===== src/rtl/dbus_arbiter_pkg.sv =====
// Shared definitions for the two-master data-bus arbiter: grant state
// encoding and watchdog counter sizing.
package dbus_arbiter_pkg;

   typedef enum logic [1:0] {
      ST_IDLE = 2'd0,
      ST_GNT0 = 2'd1,
      ST_GNT1 = 2'd2
   } state_t;

   localparam int WD_W = 8;

endpackage


===== src/rtl/bus_watchdog.sv =====
// Strobe watchdog: counts un-acknowledged strobe cycles and emits a
// registered one-cycle error pulse once the limit is reached.
module bus_watchdog
   import dbus_arbiter_pkg::*;
#(
   parameter int TIMEOUT = 15
) (
   input  logic i_clk,
   input  logic i_rst,
   input  logic i_clear,
   input  logic i_active,
   input  logic i_ack,
   output logic o_err
);

   localparam logic [WD_W-1:0] LIMIT = WD_W'(TIMEOUT - 1);

   logic [WD_W-1:0] r_cnt;
   logic            r_err;

   // NOTE: state registers use non-blocking assignments so every flop samples pre-edge values.
   always_ff @(posedge i_clk) begin
      if (i_rst || i_clear || i_ack || !i_active) begin
         r_cnt <= '0;
         r_err <= 1'b0;
      end else if (r_cnt == LIMIT) begin
         r_cnt <= '0;
         r_err <= 1'b1;
      end else begin
         r_cnt <= r_cnt + 1'b1;
         r_err <= 1'b0;
      end
   end

   assign o_err = r_err;

endmodule


===== src/rtl/dbus_arbiter.sv =====
// Round-robin Wishbone arbiter sharing the program-memory data port between
// the CPU data bus (master 0) and a secondary master (master 1).
module dbus_arbiter
   import dbus_arbiter_pkg::*;
#(
   parameter int AW      = 13,
   parameter int TIMEOUT = 15
) (
   input  logic          sys_clk_i,
   input  logic          sys_rst_i,

   input  logic [AW:1]   m0_adr_i,
   input  logic [15:0]   m0_dat_i,
   input  logic          m0_we_i,
   input  logic          m0_cyc_i,
   input  logic          m0_stb_i,
   output logic [15:0]   m0_dat_o,
   output logic          m0_ack_o,
   output logic          m0_err_o,

   input  logic [AW:1]   m1_adr_i,
   input  logic [15:0]   m1_dat_i,
   input  logic          m1_we_i,
   input  logic          m1_cyc_i,
   input  logic          m1_stb_i,
   output logic [15:0]   m1_dat_o,
   output logic          m1_ack_o,
   output logic          m1_err_o,

   output logic [AW:1]   s_adr_o,
   output logic [15:0]   s_dat_o,
   output logic          s_we_o,
   output logic          s_cyc_o,
   output logic          s_stb_o,
   input  logic [15:0]   s_dat_i,
   input  logic          s_ack_i
);

   state_t r_state;
   state_t w_state_next;
   logic   r_last;
   logic   w_wd_err;

   always_ff @(posedge sys_clk_i) begin
      if (sys_rst_i) begin
         r_state <= ST_IDLE;
         r_last  <= 1'b1;
      end else begin
         r_state <= w_state_next;
         if (w_state_next == ST_GNT0) begin
            r_last <= 1'b0;
         end else if (w_state_next == ST_GNT1) begin
            r_last <= 1'b1;
         end
      end
   end

   // Ties go to the master that was not granted last; a grant is only
   // released once its owner drops CYC, always through an IDLE cycle.
   always_comb begin
      w_state_next = r_state;
      case (r_state)
         ST_IDLE: begin
            if (m0_cyc_i && (!m1_cyc_i || r_last)) begin
               w_state_next = ST_GNT0;
            end else if (m1_cyc_i) begin
               w_state_next = ST_GNT1;
            end
         end
         ST_GNT0: if (!m0_cyc_i) w_state_next = ST_IDLE;
         ST_GNT1: if (!m1_cyc_i) w_state_next = ST_IDLE;
         default: w_state_next = ST_IDLE;
      endcase
   end

   // NOTE: every output of this block gets a default first, so no path can infer a latch.
   always_comb begin
      s_adr_o = m0_adr_i;
      s_dat_o = m0_dat_i;
      s_we_o  = m0_we_i;
      s_cyc_o = 1'b0;
      s_stb_o = 1'b0;
      if (r_state == ST_GNT0) begin
         s_cyc_o = m0_cyc_i;
         s_stb_o = m0_stb_i;
      end else if (r_state == ST_GNT1) begin
         s_adr_o = m1_adr_i;
         s_dat_o = m1_dat_i;
         s_we_o  = m1_we_i;
         s_cyc_o = m1_cyc_i;
         s_stb_o = m1_stb_i;
      end
   end

   assign m0_dat_o = s_dat_i;
   assign m1_dat_o = s_dat_i;
   assign m0_ack_o = s_ack_i && (r_state == ST_GNT0) && m0_stb_i;
   assign m1_ack_o = s_ack_i && (r_state == ST_GNT1) && m1_stb_i;

   bus_watchdog #(
      .TIMEOUT (TIMEOUT)
   ) u_watchdog (
      .i_clk    (sys_clk_i),
      .i_rst    (sys_rst_i),
      .i_clear  (w_state_next != r_state),
      .i_active (s_stb_o),
      .i_ack    (s_ack_i),
      .o_err    (w_wd_err)
   );

   // r_last names the owner of the timed-out transfer; it cannot change
   // while an error pulse is pending because a new grant starts from IDLE.
   assign m0_err_o = w_wd_err && !r_last;
   assign m1_err_o = w_wd_err &&  r_last;

endmodule


===== config.mk =====
export PLATFORM = ihp-sg13g2
export DESIGN_NAME = dbus_arbiter
export DESIGN_NICKNAME = d
export VERILOG_FILES = /design/src/rtl/dbus_arbiter_pkg.sv /design/src/rtl/bus_watchdog.sv /design/src/rtl/dbus_arbiter.sv
export SDC_FILE = /design/constraint.sdc
export NUM_CORES = 1
export LEC_CHECK = 0
export BUFFER_PORTS_ARGS = -buffer_cell sg13g2_buf_2
export CAP_MARGIN = 5
export CORE_MARGIN = 20
export CORE_UTILIZATION = 36
export DETAILED_ROUTE_END_ITERATION = 8
export PLACE_DENSITY = 0.88
export SLEW_MARGIN = 15
export SYNTH_ARGS = -nofsm -noshare
export SYNTH_HDL_FRONTEND = slang
export SYNTH_SLANG_ARGS = --single-unit

===== constraint.sdc =====
create_clock -name sys_clk_i -period 1.1 [get_ports sys_clk_i]
set_input_delay 0 -clock sys_clk_i [delete_from_list [all_inputs] [get_ports sys_clk_i]]
set_output_delay 0 -clock sys_clk_i [all_outputs]
set_load 0.005 [all_outputs]

Word level (Yosys, flattened, before mapping) --
Cells that the tools add are included. W data, S select, Z words.
Cells by class: add/sub/neg operators 1, equality and inequality tests 6, muxes and demuxes 18, reductions and logical operators 17
Operators with widths (count):
- $mux W16 | 2
- $mux W13 | 2
- $mux W1 | 9
- $add A8 B1 Y8 const B | 1
- $eq A8 B4 Y1 const B | 1
- $mux W2 | 4
- $logic_and A1 B1 Y1 | 7
- $pmux W2 S3 | 1
- $eq A2 B1 Y1 const B | 2
- $eq A2 B2 Y1 const B | 2
- $logic_or A1 B1 Y1 | 4
- $logic_not A1 Y1 | 3
- $logic_not A2 Y1 | 1
- $ne A2 B2 Y1 | 1
- $reduce_bool A2 Y1 | 1
- $reduce_or A2 Y1 | 1
Storage, ports and cells: bits in registers 12, logic and storage cells 46

Logic depth before layout (Yosys ltp) --
Gate-level depths: netlist of the first run.
word-level depth 10, mapped depth 5, gate-level depth less buffers 4

Cells and area by module --
A second synthesis of the first run with hierarchy kept.
Unflattened totals: cell total of the unflattened synthesis 145, area total of the unflattened synthesis 2193.5 µm²
Modules (own cells, without submodules):
- dbus_arbiter | instances 1, cells each 92, area each 1309.9 µm²
- bus_watchdog | instances 1, cells each 53, area each 883.6 µm²

Least setup slack after synthesis of the first run --
Ideal clock, no wire load.
path type reg2reg, start register u_watchdog.r_cnt[0], end register u_watchdog.r_cnt[7], library setup time 0.120 ns, data arrival time 0.727 ns, required time 0.980 ns, slack 0.253 ns, stages on the path, launching flop included 5, buffers on the path 0, period minus slack after synthesis 0.847 ns, cells stage by stage dfrbpq_1 and4_2 nand4_1 xor2_1 nor2_2
Between the ends: longest elaborated chain between the ends 2, elaborated cells on any way between the ends 3
Ends and longest elaborated chain:
- start: declaration | RTL line bus_watchdog.sv:18 | logic [WD_W-1:0] r_cnt;
- start signal: assignment | RTL line bus_watchdog.sv:30 | r_cnt <= r_cnt + 1'b1;
- branches (longest 2 deep; another with $add A8 B1 Y8)
Several ways; the timed one is not identified. A chain may end at the register's enable or synchronous reset.

Worst setup path after layout of the first run --
start register r_state[1], end output s_adr_o[8] (netlist name)
Between the ends: longest elaborated chain between the ends 3, elaborated cells on any way between the ends 4
Ends and longest elaborated chain:
- start: declaration | RTL line dbus_arbiter.sv:39 | state_t r_state;
- start signal: assignment | RTL line dbus_arbiter.sv:49 | r_state <= w_state_next;
- $eq A2 B2 Y1 | RTL line dbus_arbiter.sv:86 | end else if (r_state == ST_GNT1) begin
- $mux W13 | RTL line dbus_arbiter.sv:86
- $mux W13 * | RTL line dbus_arbiter.sv:83 | if (r_state == ST_GNT0) begin
- end: declaration | RTL line dbus_arbiter.sv:30 | output logic [AW:1] s_adr_o,
Every way passes the cells marked *; elsewhere a longest branch is shown, timed or not.

==> results.toml, run 1 <==
[routing]
wl_metal3_um = 2720
drc = 0
routed_via_density = 4.80
vias = 1052
wl_um = 6010
ant_nets = 0
drtPass1Iterations = 4
drt-metal2-wl_um = 3270
wl_metal4_um = 24
routedWlPerCell_um = 27.5
drt_iter0_drc = 77

[floorplan]
die_x_um = 114
start_util_pct = 39.3
tap_cells = 0
placeableCoreArea_mm2 = 0.00503
die_y_um = 114
io_pins = 151
rows = 18
dieArea_mm2 = 0.0130

[timing]
finalHoldViolCount = 0
clock.fmax_mhz = 982
finalCriticalPeriod_ps = 1020
fanout_violations = 0
max_slew_margin_pct = 94.0
whs_ps = 0.00521
finalSetupViolCount = 0
clock_skew_ps = 2.41
slew_violations = 0
rsz0062_at_grt = "false"
worstMarginPinSlew_ps = 152
fin_crit_sh_pct = 92.6

[power]
p_seq_share_pct = 56.1
p_int_w = 0.000882
p_leak_nw = 157
combPwrFrac_pct = 26.3
p_sw_w = 0.000197
p_per_area_mw_per_mm2 = 382
power_frac_clock_pct = 17.7
ir_drop_uv = 3600
p_sw_share_pct = 18.2

[synth]
synth_seq_cells = 12
ys_top_cells_by_area = "dfrbpq_1 30%, mux2_1 28%, buf_1 12%"
synth_most_common_cell = "buf_1"
synthFlopType = "dfrbpq_1"
synth-seq-area-share_pct = 29.8
synthCells = 129
synth_common_cells = "32 x buf_1, 30 x mux2_1, 12 x dfrbpq_1, 8 x nor2_1, 7 x nor2b_1"
syn_area_per_cell_um2 = 15.3
syn_area_mm2 = 0.00198
synth_top_area_share_pct = 29.8
yosysTopAreaCell = "dfrbpq_1"
synth.distinct_cells = 27
ys_warn_count = 1

[global_routing]
grt_util_metal4_pct = 0.0751
grt_start_max_net_pins = 9
grt_use_metal2_pct = 16.0
busiest_layer = "Metal2"
grt_pass1_vias = 1079
grt_use_total_pct = 6.03
antenna_found_initial = 0
grt_pass1_wl_um = 8240
grtUsagemetal3_pct = 8.94
overflow = 0

[setup_path]
r2r_setup_slack_ps = 140
cp_data_arrival_time_ps = 1020
crit_path_max_fanout = 7
rr_worst_depth = 5
start_kind = "flop"
cp_slowest_cell = "dfrbpq_2"
regToRegEndpoint = "u_watchdog.r_cnt[3]"
r2r-start = "u_watchdog.r_cnt[4]"
cp_cell_sequence = "nor2b_1 -> buf_4 -> buf_1 -> mux2_1 -> buf_2"
setup.worst_path.class = "flop to output port"
worstSetupEndpointType = "output port"
cp.required_ps = 1100
cpPeakStageDelay_ps = 210

[min_path]
holdPathEnd = "m0_dat_o[13]"
holdPathStages = 0
min_from = "s_dat_i[13]"
min_path_type = "input pin to output port"

[finish]
layout-drive-gt1-share_pct = 53.4
fin_util_pct = 56.2
area_growth_pct = 43.1
design_area_mm2 = 0.00283
n_antenna_cell = 0
fillers = 282
fin_nets = 304

[place]
dpl_cell_area_mm2 = 0.00272
numPortBuffers = 102
gp_congestion = 0.507
place_hpwl_um = 5360

[clock_network]
cts_tree = "built"
clk_path_buf_depth = 2
insertion_delay_ps = 170
cts_made_buffers = 3
cts.sinks = 12
clk_pin_slew_ps = 40
cts-root-buf = "buf_4"
h-tree-depth = 1

[job]
drv_cap = 0

[run_status]
run_status = "completed"
-- power groups by stage --
stage	registers, W	clock network, W	logic [W]
3_3_place_gp	0.000609	0	0.000266
5_1_grt	0.000606	0.000207	0.000305
2_1_floorplan	0.000608	0	0.000149
6_report	0.000605	0.000191	0.000283
4_1_cts	0.000602	0.000193	0.000284
3_5_place_dp	0.000610	0	0.000274
-- per-layer routing --
metal / share of wire [%] / up-vias
Metal3: 45 / 9
Metal5: 0 / -
Metal1: - / 581
Metal2: 54 / 462
Metal4: 0.40 / 0
-- metrics by stage --
stage / power, W / setup slack [ps] / setup TNS (ps) / cells
global route: 0.00112 / 20.4 / 0 / 219
global placement: 0.000876 / 58.8 / 0 / 214
CTS: 0.00108 / -5.17 / -15.3 / 220
floorplan: 0.000758 / 253 / 0 / 140
detailed placement: 0.000884 / -8.14 / -8.14 / 214
finish: 0.00108 / 81.5 / 0 / 219
-- layout by cell type, fill, tap and decap left out, types with 3 or more instances in the layout --
cell type	netlist	routed
buf_2	1	105
mux2_1	30	30
tiehi	1	12
dfrbpq_1	12	10
nor2_1	8	8
nor2b_1	7	7
xor2_1	5	5
buf_4	1	5
buf_1	32	4
and3_1	3	3
and2_1	3	3
nand4_1	3	3
-- state kept, by name, indices dropped and copies added (netlist names) --
signal and flops:
u_watchdog.r_cnt 8, r_state 2, r_last 1, u_watchdog.o_err 1
-- worst max-delay path by stage --
| stage | cells past startpoint | from | slack [ps] | end |
|---|---|---|---|---|
| CTS | 6 | r_state[0] | -5 | s_dat_o[15] |
| global placement | 4 | r_state[1] | 60 | u_watchdog.r_cnt[4] |
| detailed placement | 4 | r_state[1] | -8 | u_watchdog.r_cnt[3] |
| global route | 5 | r_state[1] | 20 | s_adr_o[5] |
| finish | 5 | r_state[1] | 80 | s_adr_o[8] |
| floorplan | 4 | u_watchdog.r_cnt[0] | 250 | u_watchdog.r_cnt[7] |
-- worst max-delay path: cells and delay by family (launching register included) --
family | cells | cell delay, ps
buf+inv | 3 | 330
flops | 1 | 210
simple gates | 1 | 120
mux | 1 | 180
-- cell type report --
class / count / area (µm²) / share of cell area [%]
Clock buffer: 3 / 43.5 / 1.54
Sequential cell: 12 / 591 / 20.9
Inverter: 2 / 10.9 / 0.385
Timing Repair Buffer: 113 / 1050 / 37.2
Tie cell: 12 / 87.1 / 3.08
Multi-Input combinational cell: 77 / 1040 / 36.9
-- kinds of logic after synthesis --
family                    Yosys count  synth area share, %
buffers and inverters              39                 17.1
and+or+nand+nor                    36                 17.6
AOI/OAI and AO/OA                   3                 1.47
other                               1                0.367
DFF                                12                 29.8
xor gates and xnor gates            7                 5.14
muxes                              31                 28.6
-- what timing repair did --
action,in CTS,in global routing
gates resized for setup,6,3
endpoints found under the hold margin,2,0
hold buffers,1,0
gates cloned,0,0
setup buffers,2,0
endpoints found under the setup margin,27,28
pin swaps,1,0
Note: power is estimated with default switching activity, not from simulation.
==> inputs of run 2 (changes only) <==
--- a/config.mk
+++ b/config.mk
@@ -5,12 +5,12 @@
 export SDC_FILE = /design/constraint.sdc
 export NUM_CORES = 1
 export LEC_CHECK = 0
-export BUFFER_PORTS_ARGS = -buffer_cell sg13g2_buf_2
 export CAP_MARGIN = 5
-export CORE_MARGIN = 20
-export CORE_UTILIZATION = 36
+export CORE_AREA = 20 20 83 86
 export DETAILED_ROUTE_END_ITERATION = 8
-export PLACE_DENSITY = 0.88
+export DIE_AREA = 0 0 103 106
+export DONT_BUFFER_PORTS = 1
+export PLACE_DENSITY = 0.72
 export SLEW_MARGIN = 15
 export SYNTH_ARGS = -nofsm -noshare
 export SYNTH_HDL_FRONTEND = slang
==> run 2 against run 1 <==
Global-route usage up 0.47 points; sequential share of layout area increased by 8.4 points; worst setup slack lost 3.6 ps; worst hold slack hardly changed; critical path type unchanged; highest routed layer unchanged.
==> results.toml, run 2 (synthesized netlist as in run 1, its figures left out) <==
[finish]
mostFrequentLayoutCell = "mux2_1"
design_area_mm2 = 0.00202
largest_register_ffs = 8
top_register = "u_watchdog.r_cnt"
fin_util_pct = 53.5
area_growth_pct = 2.20
layout-drive-gt1-share_pct = 13.3
n_antenna_cell = 0
fillers = 204
final_cell_mix = "30 x mux2_1, 12 x tiehi, 10 x dfrbpq_1"
fin_nets = 205
multi_input_comb_area_mm2 = 0.00105
regArea_um2 = 591
reg_top3 = "u_watchdog.r_cnt (8), r_state (2)"

[min_path]
min_path_type = "input pin to output port"
holdPathEnd = "m1_dat_o[2]"
min_from = "s_dat_i[2]"
holdPathStages = 0

[setup_path]
worstSetupEndpointType = "output port"
r2r_setup_slack_ps = 90
r2r-start = "r_state[1]"
cp_data_arrival_time_ps = 1020
cp_cell_sequence = "nor2b_2 -> buf_8 -> buf_8 -> buf_16 -> buf_16 -> mux2_1"
cp_top_family = "buffers and inverters"
cp_slowest_cell = "dfrbpq_2"
regToRegEndpoint = "r_state[0]"
setup.worst_path.class = "flop to output port"
start_kind = "flop"
cp_num_buf_inv = 4
crit_path_max_fanout = 8
rr_worst_depth = 4
cp.required_ps = 1100
cpPeakStageDelay_ps = 220

[global_routing]
grt_pass1_vias = 739
grt_pass1_wl_um = 7190
grt_start_max_net_pins = 9
antenna_found_initial = 0
grt_use_total_pct = 6.50
overflow = 0

[timing]
clock_skew_ps = 0.863
finalHoldViolCount = 0
worstMarginPinSlew_ps = 132
fin_crit_sh_pct = 92.9
finalCriticalPeriod_ps = 1020
clock.fmax_mhz = 978
slew_violations = 0
finalSetupViolCount = 0
max_slew_margin_pct = 94.7
rsz0062_at_grt = "false"
fanout_violations = 0

[place]
place_hpwl_um = 4890
gp_congestion = 0.736
dpl_cell_area_mm2 = 0.00183
numPortBuffers = 0

[routing]
drt_iter0_drc = 22
ant_nets = 0
routedWlPerCell_um = 45.5
wl_um = 5460
vias = 777
drtPass1Iterations = 4
drc = 0
routed_via_density = 6.48

[floorplan]
die_y_um = 106
dieArea_mm2 = 0.0109
placeableCoreArea_mm2 = 0.00377
tap_cells = 0
die_x_um = 103
rows = 16
start_util_pct = 52.4
io_pins = 151

[power]
p_leak_nw = 123
p_per_area_mw_per_mm2 = 452
ir_drop_uv = 2410

[run_status]
run_status = "completed"

[clock_network]
h-tree-depth = 1
cts_tree = "built"
cts_made_buffers = 3
insertion_delay_ps = 160
clk_path_buf_depth = 2
cts-root-buf = "buf_2"
clk_pin_slew_ps = 60
cts.sinks = 12

[job]
drv_cap = 0
## run 2: cell types whose count changed in the layout (fill, tap and decap cells not counted)
cell	change
buf_2	-101
buf_4	-4
dlygate4sd3_1	+3
buf_16	+2
buf_8	+1
nor2b_1	-1
nor2b_2	+1
## run 2: what timing repair did
| action | in CTS | in global routing |
|---|---|---|
| hold buffers | 4 | 0 |
| hold endpoints to repair | 4 | 0 |
| pin swaps | 0 | 0 |
| setup buffers | 3 | 2 |
| resized for setup | 2 | 4 |
| endpoints found under the setup margin | 23 | 8 |
## run 2: worst max-delay path by stage
stage                              from             endpoint  slack [ps]  cells after the start
finish                       r_state[1]          s_adr_o[12]          80                      6
CTS                          r_state[1]           s_adr_o[6]           5                      6
floorplan           u_watchdog.r_cnt[0]  u_watchdog.r_cnt[7]         250                      4
global placement             r_state[1]  u_watchdog.r_cnt[5]          50                      4
detailed placement           r_state[1]  u_watchdog.r_cnt[6]         -10                      4
global route                 r_state[1]           s_adr_o[6]           8                      6
## run 2: power breakdown
part	internal [W]	switching, W	total (W)
sequential	0.000594	0.00000750	0.000601
clock	0.0000546	0.0000838	0.000139
combinational	0.000104	0.0000698	0.000173
## run 2: routing by layer
| layer | routed length [µm] | vias up | global-route usage, % |
|---|---|---|---|
| Metal5 | 0 | - | 0 |
| Metal3 | 2720 | 37 | 9.94 |
| Metal1 | - | 385 | - |
| Metal4 | 237 | 0 | 0.920 |
| Metal2 | 2500 | 355 | 16.2 |
## run 2: area by class of cell
type                            instances  area share (%)
Clock buffer                            3            1.35
Inverter                                2           0.539
Multi-Input combinational cell         77            51.8
Sequential cell                        12            29.3
Tie cell                               12            4.31
Timing Repair Buffer                   14            12.7
## run 2: stage by stage
step	hold slack [ps]	worst slack, ps	std cells	TNS [ps]	power (W)
2_1_floorplan	53.5	253	140	0	0.000758
3_3_place_gp	0.0335	54.2	108	0	0.000759
3_5_place_dp	0.0335	-10.5	108	-10.5	0.000763
4_1_cts	0.0335	5.32	118	0	0.000910
5_1_grt	0.0625	8.18	120	0	0.000947
6_report	0.00620	78.0	120	0	0.000913
==> inputs of run 3 (changes only) <==
--- a/config.mk
+++ b/config.mk
@@ -6,11 +6,11 @@
 export NUM_CORES = 1
 export LEC_CHECK = 0
 export CAP_MARGIN = 5
-export CORE_AREA = 20 20 83 86
+export CORE_MARGIN = 20
+export CORE_UTILIZATION = 40
 export DETAILED_ROUTE_END_ITERATION = 8
-export DIE_AREA = 0 0 103 106
 export DONT_BUFFER_PORTS = 1
-export PLACE_DENSITY = 0.72
+export PLACE_DENSITY = 0.6
 export SLEW_MARGIN = 15
 export SYNTH_ARGS = -nofsm -noshare
 export SYNTH_HDL_FRONTEND = slang
==> run 3 against run 2 <==
Fmax fell by 1.3%; non-clock buffer count fell by 4; worst hold slack barely moved; total power up 3.9%; worst setup slack got worse by 14 ps; register-to-register slack improved by 70 ps; sequential cell count stayed put; core utilization is 10 points lower; routed wire length shrank 9.6%; global-route usage fell by 1.3 points; first-iteration DRC count increased by 50%; critical path type unchanged; largest cell class unchanged; largest power group unchanged.
==> results.toml, run 3 (synthesized netlist as in run 1, its figures left out) <==
[finish]
area_growth_pct = -0.827
fillers = 269
n_antenna_cell = 0
mostFrequentLayoutCell = "mux2_1"
reg_top3 = "u_watchdog.r_cnt (8), r_state (2)"
fin_util_pct = 43.5
top_register = "u_watchdog.r_cnt"
largest_register_ffs = 8
final_cell_mix = "30 x mux2_1, 12 x tiehi, 11 x dfrbpq_1"
layout-drive-gt1-share_pct = 12.1
fin_nets = 201

[timing]
worstMarginPinSlew_ps = 138
finalCriticalPeriod_ps = 1040
clock.fmax_mhz = 966
slew_violations = 0
fin_crit_sh_pct = 94.1
rsz0062_at_grt = "false"
max_slew_margin_pct = 94.5
worst_slack_ps = 64.5
clock_skew_ps = 0.478
finalSetupViolCount = 0
finalHoldViolCount = 0
fanout_violations = 0

[floorplan]
rows = 17
die_x_um = 110
start_util_pct = 43.9
tap_cells = 0
placeableCoreArea_mm2 = 0.00450
dieArea_mm2 = 0.0122
die_y_um = 110
io_pins = 151

[routing]
wl_um = 4930
drtPass1Iterations = 4
drt_iter0_drc = 33
routed_via_density = 6.49
ant_nets = 0
drc = 0
routedWlPerCell_um = 42.5
vias = 753

[power]
p_per_area_mw_per_mm2 = 484
p_leak_nw = 171
ir_drop_uv = 2250

[setup_path]
start_kind = "flop"
cp_data_arrival_time_ps = 1040
cp.required_ps = 1100
worstSetupEndpointType = "output port"
setup.worst_path.class = "flop to output port"
crit_path_max_fanout = 8

[clock_network]
cts-root-buf = "buf_4"
cts_tree = "built"
h-tree-depth = 1
clk_path_buf_depth = 2
cts.sinks = 12
insertion_delay_ps = 170
clk_pin_slew_ps = 40
cts_made_buffers = 3

[place]
gp_congestion = 0.662
place_hpwl_um = 4420
place_ws_ps = -20.0
numPortBuffers = 0

[global_routing]
antenna_found_initial = 0
overflow = 0
grt_pass1_wl_um = 6720
grt_pass1_vias = 799
grt_start_max_net_pins = 9
grt_use_total_pct = 5.23

[run_status]
run_status = "completed"

[job]
drv_cap = 0

[min_path]
min_path_type = "input pin to output port"
run 3: cell types whose count changed in the layout (fill, tap and decap cells not counted):
cell / previous run / this run
buf_8: 2 / 4
dfrbpq_1: 10 / 11
buf_2: 4 / 0
buf_16: 2 / 0
buf_1: 4 / 1
buf_4: 1 / 4
dfrbpq_2: 2 / 1
run 3: repair_timing:
action,in CTS,in global routing
resized for setup,2,1
hold buffers,4,0
setup buffers,1,0
setup endpoints to repair,15,8
hold endpoints to repair,4,0
run 3: through the flow:
stage | hold WS, ps | instance area [µm²] | setup TNS [ps] | instances | power (W)
finish | 0.00543 | 1960 | 0 | 116 | 0.000948
global route | 0.0764 | 1960 | 0 | 116 | 0.000979
CTS | 0.0273 | 1950 | 0 | 116 | 0.000955
detailed placement | 0.0273 | 1820 | -50.0 | 108 | 0.000757
global placement | 0.0273 | 1820 | 0 | 108 | 0.000757
floorplan | 53.5 | 2060 | 0 | 140 | 0.000758
run 3: cell type report:
cell class / count / area [µm²] / area share [%]
Inverter: 2 / 10.9 / 0.556
Multi-Input combinational cell: 77 / 1050 / 53.4
Sequential cell: 12 / 590 / 30.1
Tie cell: 12 / 87.1 / 4.44
Clock buffer: 3 / 43.5 / 2.22
Timing Repair Buffer: 10 / 181 / 9.26
run 3: power breakdown:
group | switching (W) | internal (W)
Clock | 0.0000840 | 0.000100
Combinational | 0.0000655 | 0.0000943
Sequential | 0.00000752 | 0.000597
Total | 0.000157 | 0.000791
run 3: worst paths after layout:
kind,start,endpoint,slack (ps),cells after the start
worst min register to register,u_watchdog.r_cnt[0],u_watchdog.r_cnt[0],340,1
worst max-delay path,r_state[1],s_we_o,60,6
worst min-delay path,s_dat_i[8],m0_dat_o[8],0.005,0
worst max register to register,r_state[0],r_state[0],160,3
run 3: per-layer routing:
layer,global-route usage (%),vias up,wire length [µm]
Metal5,0,-,0
Metal4,0.314,0,59
Metal3,7.53,26,1950
Metal2,13.9,349,2920
Metal1,-,378,-
run 3: worst max-delay path: stages (launching register included):
cell and delay, ps:
dfrbpq_2 210, nor2b_2 120, buf_8 100, buf_8 80
buf_8 90, buf_8 80, mux2_1 180
